## src/rtl/polynomial_finder_scheduler_pkg.sv

```systemverilog
// Shared constants and state encoding for the polynomial finder scheduler.
package polynomial_finder_scheduler_pkg;

  localparam int DATA_W = 17;
  localparam int TS_W   = 24;

  localparam logic [DATA_W-1:0] POLY_A = 17'h1d258;
  localparam logic [DATA_W-1:0] POLY_B = 17'h17e04;

  typedef enum logic [2:0] {
    S_IDLE      = 3'd0,
    S_START     = 3'd1,
    S_WAIT_BUSY = 3'd2,
    S_WAIT_DONE = 3'd3,
    S_RELEASE   = 3'd4
  } sched_state_e;

endpackage

```

## src/rtl/polynomial_finder_scheduler_rr_arbiter.sv

```systemverilog
// Combinational round-robin arbiter: first active request at or after ptr_i, wrapping.
module rr_arbiter #(
  parameter int NUM_SENSORS = 4,
  parameter int ID_W        = 2
) (
  input  logic [NUM_SENSORS-1:0] req_i,
  input  logic [ID_W-1:0]        ptr_i,
  output logic [NUM_SENSORS-1:0] grant_o,
  output logic [ID_W-1:0]        idx_o,
  output logic                   any_o
);

  logic [ID_W-1:0] cand;

  always_comb begin
    grant_o = '0;
    idx_o   = '0;
    any_o   = 1'b0;
    cand    = '0;
    for (int k = 0; k < NUM_SENSORS; k++) begin
      cand = ID_W'((int'(ptr_i) + k) % NUM_SENSORS);
      if (!any_o && req_i[cand]) begin
        grant_o[cand] = 1'b1;
        idx_o         = cand;
        any_o         = 1'b1;
      end
    end
  end

endmodule

```

## src/rtl/polynomial_finder_scheduler.sv

```systemverilog
// Round-robin scheduler sharing one polynomial finder between NUM_SENSORS channels.
// Optional watchdog with res_timeout output: define POLY_SCHED_TIMEOUT_EN.
module polynomial_finder_scheduler
  import polynomial_finder_scheduler_pkg::*;
#(
  parameter int          NUM_SENSORS    = 4,
  parameter int          ID_W           = 2,
  parameter logic [15:0] TIMEOUT_CYCLES = 16'd40000
) (
  input  logic                          clk_96MHz,
  input  logic                          reset,
  input  logic [NUM_SENSORS-1:0]        req_valid,
  output logic [NUM_SENSORS-1:0]        req_ack,
  input  logic [DATA_W*NUM_SENSORS-1:0] req_data,
  input  logic [DATA_W*NUM_SENSORS-1:0] req_data1,
  input  logic [TS_W*NUM_SENSORS-1:0]   req_ts,
  input  logic [TS_W*NUM_SENSORS-1:0]   req_ts1,
  output logic [DATA_W-1:0]             pf_decoded_data,
  output logic [DATA_W-1:0]             pf_decoded_data1,
  output logic [TS_W-1:0]               pf_ts_last_data,
  output logic [TS_W-1:0]               pf_ts_last_data1,
  output logic                          pf_enable,
  input  logic                          pf_ready,
  input  logic [DATA_W-1:0]             pf_polynomial,
  input  logic [DATA_W-1:0]             pf_iteration_number,
  output logic                          res_valid,
  output logic [ID_W-1:0]               res_sensor_id,
  output logic [DATA_W-1:0]             res_polynomial,
  output logic [DATA_W-1:0]             res_iteration,
  output logic                          res_found,
`ifdef POLY_SCHED_TIMEOUT_EN
  output logic                          res_timeout,
`endif
  output logic                          busy
);

  if (ID_W != $clog2(NUM_SENSORS) || TIMEOUT_CYCLES == 16'd0) begin : g_bad_params
    $error("polynomial_finder_scheduler: ID_W must equal clog2(NUM_SENSORS) and TIMEOUT_CYCLES must be nonzero");
  end

  sched_state_e            state_q, state_d;
  logic [ID_W-1:0]         rr_ptr_q, rr_ptr_d;
  logic [ID_W-1:0]         id_q, id_d;
  logic                    pf_enable_q, pf_enable_d;
  logic [DATA_W-1:0]       data0_q, data0_d, data1_q, data1_d;
  logic [TS_W-1:0]         ts0_q, ts0_d, ts1_q, ts1_d;
  logic [DATA_W-1:0]       poly_q, poly_d, iter_q, iter_d;
  logic                    rel_rdy_q, rel_rdy_d;
  logic [NUM_SENSORS-1:0]  gnt_onehot;
  logic [ID_W-1:0]         gnt_idx;
  logic                    gnt_any;
`ifdef POLY_SCHED_TIMEOUT_EN
  logic [15:0]             wd_cnt_q, wd_cnt_d;
  logic                    timeout_q, timeout_d;
`endif

  rr_arbiter #(
    .NUM_SENSORS (NUM_SENSORS),
    .ID_W        (ID_W)
  ) u_arb (
    .req_i   (req_valid),
    .ptr_i   (rr_ptr_q),
    .grant_o (gnt_onehot),
    .idx_o   (gnt_idx),
    .any_o   (gnt_any)
  );

  always_comb begin
    state_d     = state_q;
    rr_ptr_d    = rr_ptr_q;
    id_d        = id_q;
    pf_enable_d = pf_enable_q;
    data0_d     = data0_q;
    data1_d     = data1_q;
    ts0_d       = ts0_q;
    ts1_d       = ts1_q;
    poly_d      = poly_q;
    iter_d      = iter_q;
    rel_rdy_d   = 1'b0;
    req_ack     = '0;
    res_valid   = 1'b0;
`ifdef POLY_SCHED_TIMEOUT_EN
    wd_cnt_d    = wd_cnt_q;
    timeout_d   = timeout_q;
`endif
    unique case (state_q)
      S_IDLE: begin
        if (pf_ready && gnt_any) begin
          req_ack  = gnt_onehot;
          id_d     = gnt_idx;
          data0_d  = req_data[int'(gnt_idx)*DATA_W +: DATA_W];
          data1_d  = req_data1[int'(gnt_idx)*DATA_W +: DATA_W];
          ts0_d    = req_ts[int'(gnt_idx)*TS_W +: TS_W];
          ts1_d    = req_ts1[int'(gnt_idx)*TS_W +: TS_W];
          rr_ptr_d = (gnt_idx == ID_W'(NUM_SENSORS - 1)) ? '0 : gnt_idx + 1'b1;
          state_d  = S_START;
`ifdef POLY_SCHED_TIMEOUT_EN
          timeout_d = 1'b0;
`endif
        end
      end
      S_START: begin
        pf_enable_d = 1'b1;
        state_d     = S_WAIT_BUSY;
`ifdef POLY_SCHED_TIMEOUT_EN
        wd_cnt_d    = '0;
`endif
      end
      S_WAIT_BUSY: begin
        if (!pf_ready) state_d = S_WAIT_DONE;
      end
      S_WAIT_DONE: begin
        if (pf_ready) begin
          poly_d      = pf_polynomial;
          iter_d      = (pf_polynomial == '0) ? '0 : pf_iteration_number;
          pf_enable_d = 1'b0;
          state_d     = S_RELEASE;
        end
      end
      S_RELEASE: begin
        // The finder must show ready for two consecutive cycles with enable low.
        rel_rdy_d = pf_ready;
        if (pf_ready && rel_rdy_q) begin
          res_valid = 1'b1;
          state_d   = S_IDLE;
        end
      end
      default: state_d = S_IDLE;
    endcase
`ifdef POLY_SCHED_TIMEOUT_EN
    if (state_q == S_WAIT_BUSY || state_q == S_WAIT_DONE) begin
      if (wd_cnt_q == TIMEOUT_CYCLES) begin
        pf_enable_d = 1'b0;
        poly_d      = '0;
        iter_d      = '0;
        timeout_d   = 1'b1;
        state_d     = S_RELEASE;
      end else begin
        wd_cnt_d = wd_cnt_q + 16'd1;
      end
    end
    if (state_q == S_RELEASE && timeout_q) begin
      res_valid = 1'b1;
      state_d   = S_IDLE;
    end
`endif
    // An in-flight job is discarded while reset is held.
    if (reset) begin
      req_ack   = '0;
      res_valid = 1'b0;
    end
  end

  always_ff @(posedge clk_96MHz) begin
    if (reset) begin
      state_q     <= S_IDLE;
      rr_ptr_q    <= '0;
      id_q        <= '0;
      pf_enable_q <= 1'b0;
      data0_q     <= '0;
      data1_q     <= '0;
      ts0_q       <= '0;
      ts1_q       <= '0;
      poly_q      <= '0;
      iter_q      <= '0;
      rel_rdy_q   <= 1'b0;
`ifdef POLY_SCHED_TIMEOUT_EN
      wd_cnt_q    <= '0;
      timeout_q   <= 1'b0;
`endif
    end else begin
      state_q     <= state_d;
      rr_ptr_q    <= rr_ptr_d;
      id_q        <= id_d;
      pf_enable_q <= pf_enable_d;
      data0_q     <= data0_d;
      data1_q     <= data1_d;
      ts0_q       <= ts0_d;
      ts1_q       <= ts1_d;
      poly_q      <= poly_d;
      iter_q      <= iter_d;
      rel_rdy_q   <= rel_rdy_d;
`ifdef POLY_SCHED_TIMEOUT_EN
      wd_cnt_q    <= wd_cnt_d;
      timeout_q   <= timeout_d;
`endif
    end
  end

  assign pf_enable        = pf_enable_q;
  assign pf_decoded_data  = data0_q;
  assign pf_decoded_data1 = data1_q;
  assign pf_ts_last_data  = ts0_q;
  assign pf_ts_last_data1 = ts1_q;
  assign res_sensor_id    = id_q;
  assign res_polynomial   = poly_q;
  assign res_iteration    = iter_q;
  assign res_found        = (poly_q != '0);
  assign busy             = (state_q != S_IDLE);
`ifdef POLY_SCHED_TIMEOUT_EN
  assign res_timeout      = res_valid & timeout_q;
`endif

endmodule

```

## config.mk

```make
export PLATFORM = ihp-sg13g2
export DESIGN_NAME = polynomial_finder_scheduler
export DESIGN_NICKNAME = d
export VERILOG_FILES = /design/src/rtl/polynomial_finder_scheduler_pkg.sv /design/src/rtl/polynomial_finder_scheduler_rr_arbiter.sv /design/src/rtl/polynomial_finder_scheduler.sv
export SDC_FILE = /design/constraint.sdc
export NUM_CORES = 1
export LEC_CHECK = 0
export BUFFER_PORTS_ARGS = -buffer_cell sg13g2_buf_4
export CAP_MARGIN = 30
export CORE_MARGIN = 22
export CORE_UTILIZATION = 55
export CTS_BUF_LIST = sg13g2_buf_8
export DETAILED_ROUTE_END_ITERATION = 6
export HOLD_SLACK_MARGIN = 0.15
export PLACE_DENSITY = 0.85
export SETUP_SLACK_MARGIN = 0.15
export SLEW_MARGIN = 20
export SYNTH_ARGS = -nofsm -noshare
export SYNTH_HDL_FRONTEND = slang
export SYNTH_SLANG_ARGS = --single-unit
export TNS_END_PERCENT = 30
```

## constraint.sdc

```tcl
create_clock -name clk_96MHz -period 2.1 [get_ports clk_96MHz]
set_clock_uncertainty 0.1 [all_clocks]
set_input_delay 0 -clock clk_96MHz [delete_from_list [all_inputs] [get_ports clk_96MHz]]
set_output_delay 0 -clock clk_96MHz [all_outputs]
set_load 0.02 [all_outputs]
```

==> flow_metrics.tcl, run 1 <==
set metrics [dict create \
    htreeDepth 5 \
    synth_ff_type "dfrbpq_1" \
    ys_types 33 \
    synthMuxAreaShare 0.0796 \
    haltStage "clock tree synthesis (4_1_cts)" \
    ys_seq_elements 125 \
    dp_hpwl_um 55200 \
    pin_count 495 \
    ys_seq_area_frac 0.327 \
    max-clock-path-buffers 3 \
    synth_compound_area_frac 0.193 \
    postSynthCellCount 1291 \
    outcome "aborted with a tool error" \
    clock_sinks 125 \
    ys_warn_count 1 \
    rows 48 \
    synth_comb_area_leader "simple AND/OR/NAND/NOR gates" \
    hold_buffers 379 \
    error "[ERROR DPL-0038] Utilization greater than 100%, impossible to legalize" \
    numCtsBuffers 49 \
    synth-simple-area-share 0.309 \
    synth.avg_cell_area_sq_um 14.5 \
    cts_setup_buffers 0 \
    root_buffer "buf_8" \
    cts-resized-gates 1 \
    synth_xor_xnor_area_share 0 \
    gp_congestion 0.647 \
    fp.dieH_um 228 \
    initial_core_util 0.559 \
    die_w_um 228 \
    syn_area_sq_mm 0.0187 \
    io_buffers 494 \
]
synth_stat cells (20+ instances only):
master / number / area, sq um
a21o_1: 84 / 1070
buf_2: 25 / 227
nand2b_1: 87 / 789
buf_1: 100 / 726
buf_4: 20 / 290
nand2_1: 138 / 1000
and3_1: 85 / 1080
dfrbpq_1: 125 / 6120
nor2b_1: 86 / 780
a221oi_1: 85 / 1230
a21oi_1: 25 / 227
inv_1: 21 / 114
a22oi_1: 84 / 911
mux2_1: 82 / 1490
nand3_1: 84 / 762
nor4_1: 89 / 969
cells by family after synthesis:
| group | after synthesis |
|---|---|
| other | 1 |
| buffers and inverters | 181 |
| AOI/OAI and AO/OA | 297 |
| DFF | 125 |
| muxes | 82 |
| and+or+nand+nor | 605 |
stage by stage:
step           setup slack, ns  instance area (sq um)  instances  hold slack (ns)  utilization
2_1_floorplan            0.784                  19600       1415          0.00576            -
3_3_place_gp             0.432                  26800       1967           0.0703        0.803
3_5_place_dp             0.325                  26900       1968           0.0728        0.803
==> inputs of run 2 (changes only) <==
--- a/config.mk
+++ b/config.mk
@@ -8,12 +8,9 @@
 export BUFFER_PORTS_ARGS = -buffer_cell sg13g2_buf_4
 export CAP_MARGIN = 30
 export CORE_MARGIN = 22
-export CORE_UTILIZATION = 55
-export CTS_BUF_LIST = sg13g2_buf_8
+export CORE_UTILIZATION = 40
 export DETAILED_ROUTE_END_ITERATION = 6
-export HOLD_SLACK_MARGIN = 0.15
-export PLACE_DENSITY = 0.85
-export SETUP_SLACK_MARGIN = 0.15
+export PLACE_DENSITY_LB_ADDON = 0.15
 export SLEW_MARGIN = 20
 export SYNTH_ARGS = -nofsm -noshare
 export SYNTH_HDL_FRONTEND = slang
==> flow_metrics.tcl, run 2 <==
set metrics [dict create \
    outcome "finished, violations left" \
    violations "max-fanout violations" \
    grt.busiest_layer "Metal2" \
    fill_cells 1861 \
    final_common_cell "buf_4" \
    ys_seq_elements 125 \
    crit_path_end_kind "flop" \
    die_w_um 260 \
    syn_to_final_growth_pct 86.4 \
    worstPathArrival_ns 2.19 \
    final_nets 2784 \
    power_density_mw_per_mm2 277 \
    io_buffers 494 \
    pwr-share-clk 0.341 \
    hold_ws_ns 0.0153 \
    rows 57 \
    max-clock-path-buffers 3 \
    startpoint "req_valid[3]" \
    p_leak_nw 1140 \
    slew_violations 0 \
    root_buffer "buf_8" \
    clock_sinks 125 \
    grt_max_degree 17 \
    core_sq_mm 0.0465 \
    setup_viol 0 \
    rr_worst_depth 11 \
    synth_ff_type "dfrbpq_1" \
    fmax_ghz 0.492 \
    first_iter_violations 1300 \
    reg2reg_slack_ns 0.07 \
    period_share 0.969 \
    insertedDiodeCount 0 \
    synth.avg_cell_area_sq_um 14.5 \
    tapCellCount 0 \
    antenna_left 0 \
    cp.required_ns 2.26 \
    grt.metal4_usage 0.0105 \
    pwr-share-comb 0.293 \
    grt_pass1_wl_um 116000 \
    grt.total_usage 0.150 \
    critPathMaxFanout 7 \
    synth_top_area_share 0.327 \
    holdPathStages 6 \
    path_clk_slew_ns 0.03 \
    fp.dieH_um 260 \
    seqPwrFrac 0.366 \
    drc 0 \
    first_pass_iters 4 \
    antenna_found_initial 0 \
    syn_area_sq_mm 0.0187 \
    ys_warn_count 1 \
    regToRegEndpoint "pf_decoded_data1[2]$_SDFFE_PP0P_" \
    clk_latency_ns 0.37 \
    wl_um 78800 \
    gp_congestion 0.644 \
    grt_setup_unrepaired "yes" \
    hold_path_class "in -> reg" \
    first_global_vias 14900 \
    via_per_inst 6.14 \
    htreeDepth 5 \
    drv_fanout 1 \
    vias 14800 \
    switching_share 0.235 \
    switching_power_mw 2.27 \
    vdd_drop_max_uv 14600 \
    relSlewSlack 0.864 \
    utilization 0.749 \
    final_cell_mix "503 x buf_4, 386 x dlygate4sd3_1, 185 x buf_1, 138 x nand2_1" \
    synthTopCellsByArea "dfrbpq_1 33%, mux2_1 8.0%, a221oi_1 6.6%, and3_1 5.8%, a21o_1 5.7%" \
    worst_pin_slew_ns 0.340 \
    fin_crit_ns 2.03 \
    critPathCapture "pf_ts_last_data[1]$_SDFFE_PP0P_" \
    critPathLaunchType "input port" \
    tritoncts "built" \
    grt_use_metal2 0.382 \
    ys_seq_area_frac 0.327 \
    postSynthCellCount 1291 \
    synthMostInstantiatedCell "nand2_1" \
    r2r_start "state_q[0]$_SDFFE_PP0P_" \
    wl_per_cell_um 32.6 \
    gr-usage-metal3 0.226 \
    hold_violations 0 \
    synthTopCellsByCount "138 x nand2_1, 125 x dfrbpq_1, 100 x buf_1" \
    dieArea_sq_mm 0.0677 \
    power_mw 9.66 \
    drive_gt1_frac 0.247 \
    final.setup.tns_ns 0 \
    critical_path_class "in -> reg" \
    numCtsBuffers 49 \
    pin_count 495 \
    ys_types 33 \
    yosysTopAreaCell "dfrbpq_1" \
    power.internal_mw 7.39 \
    drv.max_cap_violation_count 0 \
    overflow 0 \
    dp_hpwl_um 55400 \
    initial_core_util 0.402 \
]
==> run 2: cell counts after synthesis <==
No cell type changed its count.
==> run 2: power by group through the flow <==
stage                     logic [mW]  clock network, mW  registers, mW
after floorplan                 1.14                  0           3.63
after global placement          2.10                  0           3.55
after detailed placement        2.12                  0           3.56
after CTS                       2.72               3.30           3.53
after global routing            3.00               3.43           3.55
final                           2.83               3.30           3.54
==> run 2: final cells by class <==
class,count,area [sq um],area share
tie cells,125,907,0.0260
inverters,22,122,0.00349
repair buffers,1108,15300,0.439
clock inverters,3,16.3,0.000468
flip-flops and latches,125,6120,0.176
multi-input cells,984,10900,0.312
clock buffers,49,1500,0.0431
==> run 2: worst min-delay path by stage <==
stage	startpoint	endpoint	slack (ns)
4_1_cts	pf_polynomial[11]	res_polynomial[11]$_SDFFE_PP0P_	0.06
5_1_grt	pf_iteration_number[7]	res_iteration[7]$_SDFFE_PP0P_	0.08
3_5_place_dp	pf_iteration_number[2]	res_iteration[2]$_SDFFE_PP0P_	0.08
2_1_floorplan	pf_polynomial[0]	res_polynomial[0]$_SDFFE_PP0P_	0.006
3_3_place_gp	pf_polynomial[13]	res_polynomial[13]$_SDFFE_PP0P_	0.08
6_report	req_ts1[36]	pf_ts_last_data1[12]$_SDFFE_PP0P_	0.02
==> run 2: cells by family after synthesis <==
kind of cell,share of synthesized area
other,0.000388
multiplexers,0.0796
AO/OA/AOI/OAI,0.193
flip-flops,0.327
AND/OR/NAND/NOR,0.309
buffers and inverters,0.0906
==> run 2: per-layer routing <==
metal | share of wire | vias to the layer above | wire length (um)
Metal5 | 0.00041 | - | 32
Metal3 | 0.43 | 747 | 33600
Metal2 | 0.51 | 7098 | 40100
Metal4 | 0.065 | 6 | 5100
Metal1 | - | 6985 | -
==> run 2: per-stage QoR <==
step | instance area, sq um | setup WS, ns | instances
floorplan | 19600 | 0.784 | 1415
global placement | 26900 | 0.434 | 1974
detailed placement | 26900 | 0.385 | 1974
CTS | 34800 | 0.0323 | 2413
global route | 34900 | -0.0238 | 2416
finish | 34900 | 0.0660 | 2416
==> run 2: repair_timing <==
action / 4_1_cts / 5_1_grt
hold buffers: 387 / 0
gates resized for setup: 0 / 31
hold endpoints to repair: 125 / 0
setup endpoints to repair: 0 / 58
setup buffers: 0 / 4
==> run 2: worst max-delay path, cell delays in order <==
cell and delay, ns:
dlygate4sd3_1 0.37, buf_4 0.10, nor2_1 0.17, buf_2 0.18, buf_1 0.16, buf_1 0.18
buf_1 0.16, nor4_1 0.08, a221oi_1 0.16, a22oi_1 0.10, dlygate4sd3_1 0.41, a21o_1 0.10
No activity file was read; power rests on OpenSTA's default activity.
==> inputs of run 3 (changes only) <==
--- a/config.mk
+++ b/config.mk
@@ -9,10 +9,12 @@
 export CAP_MARGIN = 30
 export CORE_MARGIN = 22
 export CORE_UTILIZATION = 40
+export CTS_CLUSTER_DIAMETER = 100
 export DETAILED_ROUTE_END_ITERATION = 6
 export PLACE_DENSITY_LB_ADDON = 0.15
 export SLEW_MARGIN = 20
 export SYNTH_ARGS = -nofsm -noshare
 export SYNTH_HDL_FRONTEND = slang
+export SYNTH_HIERARCHICAL = 1
 export SYNTH_SLANG_ARGS = --single-unit
 export TNS_END_PERCENT = 30
==> flow_metrics.tcl, run 3 <==
set metrics [dict create \
    antenna_left 0 \
    p_leak_nw 714 \
    rows 48 \
    first_global_vias 9488 \
    drc 0 \
    pin_count 495 \
    slew_violations 0 \
    hold_violations 0 \
    vias 10100 \
    path_clk_slew_ns 0.02 \
    fin_crit_ns 2.08 \
    wl_per_cell_um 43.2 \
    tapCellCount 0 \
    core_sq_mm 0.0331 \
    ys_types 36 \
    insertedDiodeCount 0 \
    cp.required_ns 2.25 \
    clk_latency_ns 0.37 \
    via_per_inst 6.20 \
    power_density_mw_per_mm2 330 \
    worst_slack_ns 0.0207 \
    yosysTopAreaCell "dfrbpq_1" \
    io_buffers 494 \
    ys_warn_count 4 \
    synth.avg_cell_area_sq_um 21.9 \
    postSynthCellCount 609 \
    first_pass_iters 4 \
    fp.dieH_um 227 \
    period_share 0.990 \
    drive_gt1_frac 0.349 \
    drv.max_cap_violation_count 0 \
    syn_area_sq_mm 0.0134 \
    vdd_drop_max_uv 7300 \
    fill_cells 868 \
    setup_viol 0 \
    placed_area_sq_mm 0.0214 \
    grt.total_usage 0.154 \
    overflow 0 \
    final_nets 2000 \
    first_iter_violations 904 \
    antenna_found_initial 0 \
    final_cell_mix "498 x buf_4, 323 x dlygate4sd3_1, 125 x dfrbpq_1, 125 x tiehi, 90 x and2_1" \
    ys_seq_area_frac 0.458 \
    design_area_sq_mm 0.0282 \
    critical_path_class "reg -> reg" \
    grt_pass1_wl_um 85300 \
    crit_path_end_kind "flop" \
    initial_core_util 0.404 \
    die_w_um 227 \
    violations "max-fanout violations" \
    worst_pin_slew_ns 0.437 \
    clock_sinks 125 \
    worstPathArrival_ns 2.23 \
    final.setup.tns_ns 0 \
    power_mw 9.29 \
    dp_hpwl_um 39400 \
    fmax_ghz 0.481 \
    hold_ws_ns 0.0590 \
    dieArea_sq_mm 0.0514 \
    synthTopCellsByArea "dfrbpq_1 46%, mux4_1 23%, a21o_1 8.2%, and2_1 6.1%, nand2_1 3.0%" \
    synth_top_area_share 0.458 \
    grt_setup_unrepaired "yes" \
    synth_ff_type "dfrbpq_1" \
    drv_fanout 1 \
    grt_max_degree 17 \
    relSlewSlack 0.826 \
    gp_congestion 0.638 \
    outcome "finished, violations left" \
    numCtsBuffers 49 \
    tritoncts "built" \
    htreeDepth 5 \
    syn_to_final_growth_pct 111 \
    final_common_cell "buf_4" \
    synthMostInstantiatedCell "dfrbpq_1" \
    critPathLaunchType "flop" \
    max-clock-path-buffers 3 \
    ys_seq_elements 125 \
    hold_path_class "in -> reg" \
    synthTopCellsByCount "125 x dfrbpq_1, 90 x and2_1, 86 x a21o_1" \
    wl_um 70500 \
    dp_slack_ns 0.225 \
    root_buffer "buf_8" \
    critPathMaxFanout 8 \
]
run 3: cell count changes in the layout (fill, tap and decap cells not counted), moves of 15 or more:
cell,previous run,this run
buf_1,185,60
mux4_1,0,82
a22oi_1,84,1
mux2_1,82,2
buf_2,30,15
dlygate4sd3_1,386,323
nand2_1,138,55
and3_1,85,2
nand2b_1,87,2
nor4_1,89,7
a221oi_1,85,2
nor2b_1,86,3
and2_1,2,90
nand3_1,84,2
run 3: power breakdown:
| group | switching, mW | internal [mW] |
|---|---|---|
| logic | 0.924 | 1.52 |
| clock network | 1.00 | 2.26 |
| registers | 0.0964 | 3.49 |
run 3: worst paths after layout:
| kind | start | end | slack (ns) | cells after the start |
|---|---|---|---|---|
| min reg2reg | res_iteration[4]$_SDFFE_PP0P_ | res_iteration[4]$_SDFFE_PP0P_ | 0.19 | 2 |
| max reg2reg | rr_ptr_q[1]$_SDFFE_PP0P_ | pf_ts_last_data[15]$_SDFFE_PP0P_ | 0.02 | 8 |
| min | req_valid[2] | rr_ptr_q[1]$_SDFFE_PP0P_ | 0.06 | 6 |
| max | rr_ptr_q[1]$_SDFFE_PP0P_ | pf_ts_last_data[15]$_SDFFE_PP0P_ | 0.02 | 8 |
run 3: area by class of cell:
class | count | area [sq um] | share of cell area
timing repair buffer | 897 | 13100 | 0.465
multi-input combinational | 407 | 6370 | 0.226
clock buffer | 49 | 1500 | 0.0534
tie | 125 | 907 | 0.0322
sequential | 125 | 6120 | 0.217
clock inverter | 3 | 16.3 | 0.000580
inverter | 26 | 143 | 0.00509
run 3: cell families after synthesis:
logic type | count (synthesis) | synth area share
AND/OR/NAND/NOR | 182 | 0.120
XOR/XNOR | 1 | 0.00109
flip-flops | 125 | 0.458
multiplexers | 84 | 0.237
AO/OA/AOI/OAI | 140 | 0.119
buffers and inverters | 76 | 0.0641
other | 1 | 0.000543
run 3: what timing repair did:
action / 4_1_cts / 5_1_grt
setup endpoints to repair: 0 / 12
resized for setup: 0 / 1
hold buffers: 262 / 61
endpoints found under the hold margin: 125 / 60
setup buffers: 0 / 3
run 3: critical path: stages (launching register included):
cell	delay, ns
dfrbpq_1	0.22
buf_1	0.12
a21o_1	0.12
a221oi_1	0.19
buf_4	0.16
buf_1	0.19
mux4_1	0.29
dlygate4sd3_1	0.44
a21o_1	0.13
run 3: per-stage QoR:
| stage | util | cells |
|---|---|---|
| 6_report | 0.851 | 1632 |
| 5_1_grt | 0.851 | 1632 |
| 4_1_cts | 0.820 | 1569 |
| 3_5_place_dp | 0.645 | 1255 |
| 3_3_place_gp | 0.645 | 1255 |
| 2_1_floorplan | - | 733 |
run 3: layer usage:
| metal | wire length (um) | vias to the layer above | share of wire | track usage |
|---|---|---|---|---|
| Metal3 | 27700 | 695 | 0.39 | 0.226 |
| Metal4 | 7070 | 18 | 0.10 | 0.0130 |
| Metal1 | - | 4339 | - | - |
| Metal5 | 185 | - | 0.0026 | 0.000608 |
| Metal2 | 35500 | 5060 | 0.50 | 0.398 |
==> inputs of run 4 (changes only) <==
--- a/config.mk
+++ b/config.mk
@@ -12,7 +12,7 @@
 export CTS_CLUSTER_DIAMETER = 100
 export DETAILED_ROUTE_END_ITERATION = 6
 export PLACE_DENSITY_LB_ADDON = 0.15
-export SLEW_MARGIN = 20
+export RECOVER_POWER = 100
 export SYNTH_ARGS = -nofsm -noshare
 export SYNTH_HDL_FRONTEND = slang
 export SYNTH_HIERARCHICAL = 1
==> flow_metrics.tcl, run 4 (synthesized netlist as in run 3, its figures left out) <==
set metrics [dict create \
    hold_violations 0 \
    crit_path_end_kind "flop" \
    critical_path_class "reg -> reg" \
    via_per_inst 6.18 \
    tapCellCount 0 \
    pin_count 495 \
    drc 0 \
    fmax_ghz 0.479 \
    setup_viol 0 \
    max-clock-path-buffers 3 \
    htreeDepth 5 \
    period_share 0.993 \
    switching_share 0.219 \
    grt_use_metal2 0.398 \
    grt.busiest_layer "Metal2" \
    final_nets 2000 \
    worst_slack_ns 0.0143 \
    switching_power_mw 2.01 \
    p_leak_nw 733 \
    antenna_found_initial 0 \
    drive_gt1_frac 0.271 \
    overflow 0 \
    relSlewSlack 0.827 \
    violations "max-fanout violations" \
    die_w_um 227 \
    first_iter_violations 927 \
    grt_max_degree 17 \
    fin_crit_ns 2.09 \
    core_sq_mm 0.0331 \
    insertedDiodeCount 0 \
    wl_um 70400 \
    final_common_cell "buf_4" \
    drv_fanout 1 \
    vdd_drop_max_uv 8130 \
    clk_latency_ns 0.37 \
    cp.required_ns 2.25 \
    pwr-share-clk 0.356 \
    fin_cells 1632 \
    fp.dieH_um 227 \
    first_pass_iters 6 \
    gp_congestion 0.638 \
    worstPathArrival_ns 2.24 \
    vias 10100 \
    dp_hpwl_um 39400 \
    initial_core_util 0.404 \
    seqPwrFrac 0.390 \
    path_clk_slew_ns 0.03 \
    critPathLaunchType "flop" \
    worst_pin_slew_ns 0.435 \
    dp_cells 1255 \
    slew_violations 0 \
    root_buffer "buf_8" \
    antenna_left 0 \
    tritoncts "built" \
    dieArea_sq_mm 0.0514 \
    outcome "finished, violations left" \
    io_buffers 494 \
    grt_pass1_wl_um 85300 \
    numCtsBuffers 49 \
    grt.metal4_usage 0.0130 \
    gr-usage-metal3 0.226 \
    fill_cells 975 \
    critPathMaxFanout 8 \
    syn_to_final_growth_pct 104 \
    drv.max_cap_violation_count 0 \
    final_cell_mix "376 x buf_4, 323 x dlygate4sd3_1, 184 x buf_1, 125 x dfrbpq_1, 125 x tiehi" \
    first_global_vias 9488 \
    power.internal_mw 7.15 \
    grt.total_usage 0.154 \
    power_density_mw_per_mm2 336 \
    hold_path_class "in -> reg" \
    grt_setup_unrepaired "yes" \
    wl_per_cell_um 43.2 \
    clock_sinks 125 \
    rows 48 \
    pwr-share-comb 0.254 \
    dp_slack_ns 0.225 \
]
-- run 4: timing repair --
item / 4_1_cts / 5_1_grt
setup endpoints to repair: 0 / 12
gates resized for setup: 0 / 1
hold buffers: 262 / 61
setup buffers: 0 / 3
endpoints found under the hold margin: 125 / 60
-- run 4: metrics by stage --
step           cell area (sq um)  total power, mW   util  hold WS (ns)  TNS, ns
6_report                   27300             9.16  0.824        0.0483        0
5_1_grt                    27300             9.36  0.824        0.0782   -0.703
4_1_cts                    27100             8.96  0.820        -0.120        0
3_5_place_dp               21400             5.39  0.645        0.0686        0
3_3_place_gp               21400             5.37  0.645        0.0632        0
2_1_floorplan              14300             4.60      -       0.00576        0
-- run 4: final timing paths --
check / start / end / slack, ns / cells after the start
max: rr_ptr_q[1]$_SDFFE_PP0P_ / pf_decoded_data1[3]$_SDFFE_PP0P_ / 0.01 / 9
max reg2reg: rr_ptr_q[1]$_SDFFE_PP0P_ / pf_decoded_data1[3]$_SDFFE_PP0P_ / 0.01 / 9
min: req_valid[2] / rr_ptr_q[1]$_SDFFE_PP0P_ / 0.05 / 6
min reg2reg: res_iteration[4]$_SDFFE_PP0P_ / res_iteration[4]$_SDFFE_PP0P_ / 0.19 / 2
-- run 4: cell type report --
cell class                 count  area [sq um]  area share
clock buffer                  49          1500      0.0552
sequential                   125          6120       0.225
tie                          125           907      0.0333
clock inverter                 3          16.3    0.000599
multi-input combinational    407          6360       0.233
inverter                      26           143     0.00526
timing repair buffer         897         12200       0.448
-- run 4: power by group through the flow --
| stage | combinational, mW | clock (mW) | sequential (mW) |
|---|---|---|---|
| 6_report | 2.33 | 3.26 | 3.57 |
| 5_1_grt | 2.42 | 3.37 | 3.58 |
| 4_1_cts | 2.20 | 3.20 | 3.56 |
| 3_5_place_dp | 1.81 | 0 | 3.58 |
| 3_3_place_gp | 1.79 | 0 | 3.58 |
| 2_1_floorplan | 0.933 | 0 | 3.67 |
-- run 4: layer usage --
metal / vias up / wire (um)
Metal1: 4334 / -
Metal2: 5023 / 34900
Metal3: 724 / 27700
Metal4: 8 / 7780
Metal5: - / 82
-- run 4: critical path, stage by stage (launching register included) --
cell and delay [ns]:
dfrbpq_1 0.22, buf_1 0.12, a21o_1 0.12, a221oi_1 0.19
buf_4 0.16, buf_1 0.08, buf_2 0.17, mux4_1 0.27
dlygate4sd3_1 0.40, a21o_1 0.13
